**src/rtl/muldiv_pkg.sv**
```systemverilog
// rtl/muldiv_pkg.sv - shared encodings for the multi-cycle multiply/divide unit
package muldiv_pkg;
    localparam logic [1:0] MD_MULU = 2'd0;
    localparam logic [1:0] MD_MULS = 2'd1;
    localparam logic [1:0] MD_DIVU = 2'd2;
    localparam logic [1:0] MD_DIVS = 2'd3;

    typedef enum logic [1:0] {
        MD_IDLE    = 2'd0,
        MD_RUN_MUL = 2'd1,
        MD_RUN_DIV = 2'd2
    } md_state_e;

    function automatic int md_cnt_width(input int rv);
        return $clog2(rv);
    endfunction
endpackage

```
**src/rtl/muldiv_mstep.sv**
```systemverilog
// rtl/muldiv_mstep.sv - one multiply iteration: shift accumulator, add digit * |b|
module muldiv_mstep #(
    parameter int RV    = 32,
    parameter int MBITS = 1
) (
    input  logic [2*RV-1:0]  acc_i,
    input  logic [MBITS-1:0] digit_i,
    input  logic [RV-1:0]    bmag_i,
    output logic [2*RV-1:0]  acc_o
);
    logic [RV+MBITS-1:0] pp;

    assign pp    = {{RV{1'b0}}, digit_i} * {{MBITS{1'b0}}, bmag_i};
    assign acc_o = (acc_i << MBITS) + {{(RV-MBITS){1'b0}}, pp};
endmodule

```
**src/rtl/muldiv_unit.sv**
```systemverilog
// rtl/muldiv_unit.sv - multi-cycle multiply / restoring divide with abort and hi/lo results
module muldiv_unit
    import muldiv_pkg::*;
#(
    parameter int RV    = 32,
    parameter int MBITS = 1,
    parameter int DIV   = 1
) (
    input  logic          clk,
    input  logic          reset,
    input  logic          start,
    input  logic [1:0]    op,
    input  logic [RV-1:0] a,
    input  logic [RV-1:0] b,
    input  logic          abort,
    input  logic          hi_we,
    input  logic [RV-1:0] hi_wdata,
    output logic          busy,
    output logic          done,
    output logic [RV-1:0] lo,
    output logic [RV-1:0] hi
);
    localparam int            CW       = md_cnt_width(RV);
    localparam logic [CW-1:0] MUL_LAST = CW'(RV / MBITS - 1);
    localparam logic [CW-1:0] DIV_LAST = CW'(RV - 1);
    localparam logic [RV-1:0] MOST_NEG = {1'b1, {(RV-1){1'b0}}};

    md_state_e       state_q;
    logic            busy_q, done_q, neg_q, rneg_q;
    logic [CW-1:0]   cnt_q;
    logic [RV-1:0]   lo_q, hi_q, opa_q, opb_q, rem_q;
    logic [2*RV-1:0] acc_q;

    logic            is_div, is_signed, a_neg, b_neg, accept, special, fits;
    logic [RV-1:0]   a_abs, b_abs, spec_lo, spec_hi;
    logic [RV-1:0]   rem_d, quo_d, quo_fin, rem_fin;
    logic [RV:0]     rem_sh, rem_sub;
    logic [2*RV-1:0] acc_d, mul_res;

    assign is_div    = (op == MD_DIVU) || (op == MD_DIVS);
    assign is_signed = (op == MD_MULS) || (op == MD_DIVS);
    assign a_neg     = is_signed && a[RV-1];
    assign b_neg     = is_signed && b[RV-1];
    assign a_abs     = a_neg ? -a : a;
    assign b_abs     = b_neg ? -b : b;
    assign accept    = start && !busy_q && !abort;

    always_comb begin
        special = 1'b0;
        spec_lo = '0;
        spec_hi = '0;
        if (is_div) begin
            if (DIV == 0) begin
                special = 1'b1;
            end else if (b == '0) begin
                special = 1'b1;
                spec_lo = '1;
                spec_hi = a;
            end else if (is_signed && a == MOST_NEG && b == '1) begin
                special = 1'b1;
                spec_lo = MOST_NEG;
            end
        end
    end

    muldiv_mstep #(.RV(RV), .MBITS(MBITS)) u_mstep (
        .acc_i   (acc_q),
        .digit_i (opa_q[RV-1 -: MBITS]),
        .bmag_i  (opb_q),
        .acc_o   (acc_d)
    );
    assign mul_res = neg_q ? -acc_d : acc_d;

    // Dividend bits shift out of opa_q MSB-first while quotient bits shift in at the LSB.
    assign rem_sh  = {rem_q, opa_q[RV-1]};
    assign rem_sub = rem_sh - {1'b0, opb_q};
    assign fits    = ~rem_sub[RV];
    assign rem_d   = fits ? rem_sub[RV-1:0] : rem_sh[RV-1:0];
    assign quo_d   = {opa_q[RV-2:0], fits};
    assign quo_fin = neg_q ? -quo_d : quo_d;
    assign rem_fin = rneg_q ? -rem_d : rem_d;

    always_ff @(posedge clk) begin
        if (reset) begin
            state_q <= MD_IDLE;
            busy_q  <= 1'b0;
            done_q  <= 1'b0;
            cnt_q   <= '0;
            lo_q    <= '0;
            hi_q    <= '0;
            opa_q   <= '0;
            opb_q   <= '0;
            rem_q   <= '0;
            acc_q   <= '0;
            neg_q   <= 1'b0;
            rneg_q  <= 1'b0;
        end else begin
            done_q <= 1'b0;
            case (state_q)
                MD_IDLE: begin
                    if (accept) begin
                        if (special) begin
                            done_q <= 1'b1;
                            lo_q   <= spec_lo;
                            hi_q   <= spec_hi;
                        end else begin
                            busy_q  <= 1'b1;
                            state_q <= is_div ? MD_RUN_DIV : MD_RUN_MUL;
                            cnt_q   <= is_div ? DIV_LAST : MUL_LAST;
                            opa_q   <= a_abs;
                            opb_q   <= b_abs;
                            acc_q   <= '0;
                            rem_q   <= '0;
                            neg_q   <= a_neg ^ b_neg;
                            rneg_q  <= a_neg;
                        end
                    end else if (hi_we && !start && !done_q) begin
                        hi_q <= hi_wdata;
                    end
                end
                MD_RUN_MUL: begin
                    if (abort) begin
                        state_q <= MD_IDLE;
                        busy_q  <= 1'b0;
                    end else begin
                        acc_q <= acc_d;
                        opa_q <= opa_q << MBITS;
                        if (cnt_q == '0) begin
                            state_q      <= MD_IDLE;
                            busy_q       <= 1'b0;
                            done_q       <= 1'b1;
                            {hi_q, lo_q} <= mul_res;
                        end else begin
                            cnt_q <= cnt_q - 1'b1;
                        end
                    end
                end
                MD_RUN_DIV: begin
                    if (abort) begin
                        state_q <= MD_IDLE;
                        busy_q  <= 1'b0;
                    end else begin
                        rem_q <= rem_d;
                        opa_q <= quo_d;
                        if (cnt_q == '0) begin
                            state_q <= MD_IDLE;
                            busy_q  <= 1'b0;
                            done_q  <= 1'b1;
                            lo_q    <= quo_fin;
                            hi_q    <= rem_fin;
                        end else begin
                            cnt_q <= cnt_q - 1'b1;
                        end
                    end
                end
                default: begin
                    state_q <= MD_IDLE;
                    busy_q  <= 1'b0;
                end
            endcase
        end
    end

    assign busy = busy_q;
    assign done = done_q;
    assign lo   = lo_q;
    assign hi   = hi_q;
endmodule

```
**config.mk**
```make
export PLATFORM = asap7
export DESIGN_NAME = muldiv_unit
export DESIGN_NICKNAME = d
export VERILOG_FILES = /design/src/rtl/muldiv_pkg.sv /design/src/rtl/muldiv_mstep.sv /design/src/rtl/muldiv_unit.sv
export SDC_FILE = /design/constraint.sdc
export NUM_CORES = 1
export LEC_CHECK = 0
export BUFFER_PORTS_ARGS = -buffer_cell BUFx4_ASAP7_75t_R
export CORE_MARGIN = 1
export CORE_UTILIZATION = 55
export CORNER = TC
export CTS_BUF_LIST = BUFx8_ASAP7_75t_R BUFx16f_ASAP7_75t_R
export CTS_CLUSTER_SIZE = 24
export DETAILED_ROUTE_END_ITERATION = 8
export HOLD_SLACK_MARGIN = 15.0
export PLACE_DENSITY = 0.83
export SYNTH_ARGS = -nofsm -noshare
export SYNTH_HDL_FRONTEND = slang
export SYNTH_HIERARCHICAL = 1
export SYNTH_MINIMUM_KEEP_SIZE = 0
export SYNTH_SLANG_ARGS = --single-unit
```
**constraint.sdc**
```tcl
# times in ps, capacitances in fF
create_clock -name clk -period 1200 [get_ports clk]
set_input_delay 180 -clock clk [delete_from_list [all_inputs] [get_ports clk]]
set_output_delay 180 -clock clk [all_outputs]
set_load 0.5 [all_outputs]
```
==> summary.txt <==
Area grow syn2layout: 3.96%
Initial detailed-routing violation count: 929
CP max FO: 66
Pwr Density: 1810 mW/mm^2
Io pins: 169
Via-per-instance ratio: 9.08
FILL cells: 3588
Cells after Synth: 3240
Initial Util: 55.8%
Leak Pwr: 0.400 uW
VDD IR-drop max: 1670 uV
Share of cells above drive strength 1: 39.0%
Critical Path Source: opa_q[31]
Number of cells on the critical path: 22
CTS Hold Bufs: 0
Max cap viols: 0
CTS resizes: 0
Drt pass-1 iters: 5
Num Clock Sinks: 234
Sequential Power Share: 36.7%
Critical path type: flop to flop
Crit start category: flop
Crit. End Element: flop
Worst-skew pair later-pin latency: 89 ps
Diode count: 0
Largest net degree at the start of global routing: 93
DRC errors left: 0
RSZ-0062 raised after global routing: false
Crit path buffers/inverters: 2
Nets: 3314
Internal power: 472 uW
Worst setup path end: hi[27]
Mean post-synth cell area: 0.117 sq um
Synthesized area: 379 sq um
Overall power: 712 uW
Clk network pwr share: 28.8%
H-tree depth: 1
Row count: 96
Clock root buffer: BUFx8
Worst Clk Skew: 9.18 ps
WL per Instance: 2.94 microns
Routed wire length: 10.2 mm
P_sw: 239 uW
Reg2reg path depth: 22
Slew HR: 3.51%
Crit share post-route: 83.1%
First-pass GRT wire length: 14.8 mm
Placer congestion estimate: 0.645
DP Cell Count: 3432
Critical path's most frequent cell: OR3x1
Final Hold Viols: 0
Final ANT Viol Nets: 0
Final min period: 997 ps
CP Cell Sequence: INVx3, INVx2, OA33x2, AO32x1, OR3x1, OA211x2, OA31x2, OAI21x1, AND4x1, XOR2x1, OR3x1, OR5x1, OR3x1, OR3x1, NOR2x1, NAND2x1, OA21x2, AO21x1, XOR2x2, AOI221x1, OA33x2, NAND2x1
Combinational fraction of design power: 34.5%
Worst slack, placed: 228 ps
Max Fclk: 1000 MHz
Status: complete, no violations
Final setup fails: 0
Maximum root-to-sink buffer count: 3
Crit Reg-Reg Endpoint: hi[27]
Reg clk slew, reported paths: 17 ps
CTS buffer count: 16
All-Layer GR Usage: 14.6%
Hold crit path type: flop to flop
Max Slew Vio Count: 0
Die W: 28.2 microns
Overflow after GRT: 0
Critical path's largest stage delay: 89 ps
Vias: 31400
TNS Setup: 0 ps
Post-CTS Setup Bufs: 0
CTS tree: built
Final WS setup: 203 ps
Syn nets: 3345
Critical path arrival: 1066 ps
R2R setup slack: 203 ps
Vias in the first global route: 25800
DP Wirelength: 7.87 mm
Actual slew at the worst max-slew pin: 309 ps
Switch share: 33.6%
Crit path max-delay family: compound AO/OA/AOI/OAI gates
PortBufs: 168
Non-Filler Instances: 3460
Die area: 797 sq um
CP required: 1269 ps
Yosys Warn Count: 33
Core area: 679 sq um
Height of the die: 28.2 microns
Slowest-stage cell, CP: INVx3
Reg-to-Reg Start: opa_q[31]
==> cell usage in the layout (no fill, tap or decap), types with 55 or more instances in the layout <==
cell	instances
OAI21x1	60
INVx1	308
DFFHQNx1	233
OA211x2	138
AO221x1	59
AO21x1	176
BUFx4	168
AO22x1	60
OR4x1	55
XNOR2x2	226
NOR2x1	165
AND3x1	210
OA21x2	233
OR2x2	73
XOR2x2	109
NAND2x1	196
AND2x2	174
OR3x1	140
==> state kept, by name, indices dropped and copies added (netlist names), 2 cells and up <==
signal   cells
opa_q       32
cnt_q        5
acc_q       63
lo          32
hi          32
rem_q       32
opb_q       32
state_q      2
==> metrics by stage <==
step                      instance area, sq um  util (%)  hold WS (ps)
after CTS                                  394      58.0          59.2
after floorplan                            379         -          56.4
after global placement                     386      56.9          58.7
after detailed placement                   386      56.9          58.6
after global routing                       394      58.0          62.0
final                                      394      58.0          58.8
==> final cells by class <==
| type | instances | area, sq um | share of cell area, % |
|---|---|---|---|
| Sequential cell | 234 | 68.2 | 17.3 |
| Clock inverter | 8 | 1.15 | 0.293 |
| Inverter | 311 | 13.7 | 3.48 |
| Tap cell | 241 | 7.03 | 1.79 |
| Multi-Input combinational cell | 2460 | 279 | 70.8 |
| Timing Repair Buffer | 186 | 18.8 | 4.79 |
| Clock buffer | 20 | 5.98 | 1.52 |
==> power by group through the flow <==
stage                     sequential (uW)  clock [uW]  combinational, uW
after floorplan                       263           0                207
after global placement                269           0                240
after detailed placement              269           0                241
after CTS                             262         205                242
after global routing                  262         212                253
final                                 261         205                246
==> metal layers <==
layer  part of all wire (%)  GRT usage [%]  wire (microns)  vias to the layer above
M7                   0.0098              0               1                        -
M2                       35           36.2            3590                    17000
M4                       16           4.67            1630                      190
M3                       46           28.4            4720                     2839
M1                        -              -               -                    11400
M6                     0.17              0              17                        2
M5                      1.9           1.95             196                       12
==> how the worst min path moves through the flow <==
stage | from | endpoint | cells past startpoint
finish | lo[30] | lo[30] | 1
global route | lo[23] | lo[23] | 1
CTS | lo[30] | lo[30] | 1
detailed placement | lo[30] | lo[30] | 1
global placement | lo[30] | lo[30] | 1
floorplan | lo[23] | lo[23] | 1
Power figures use the tool's default switching activity.
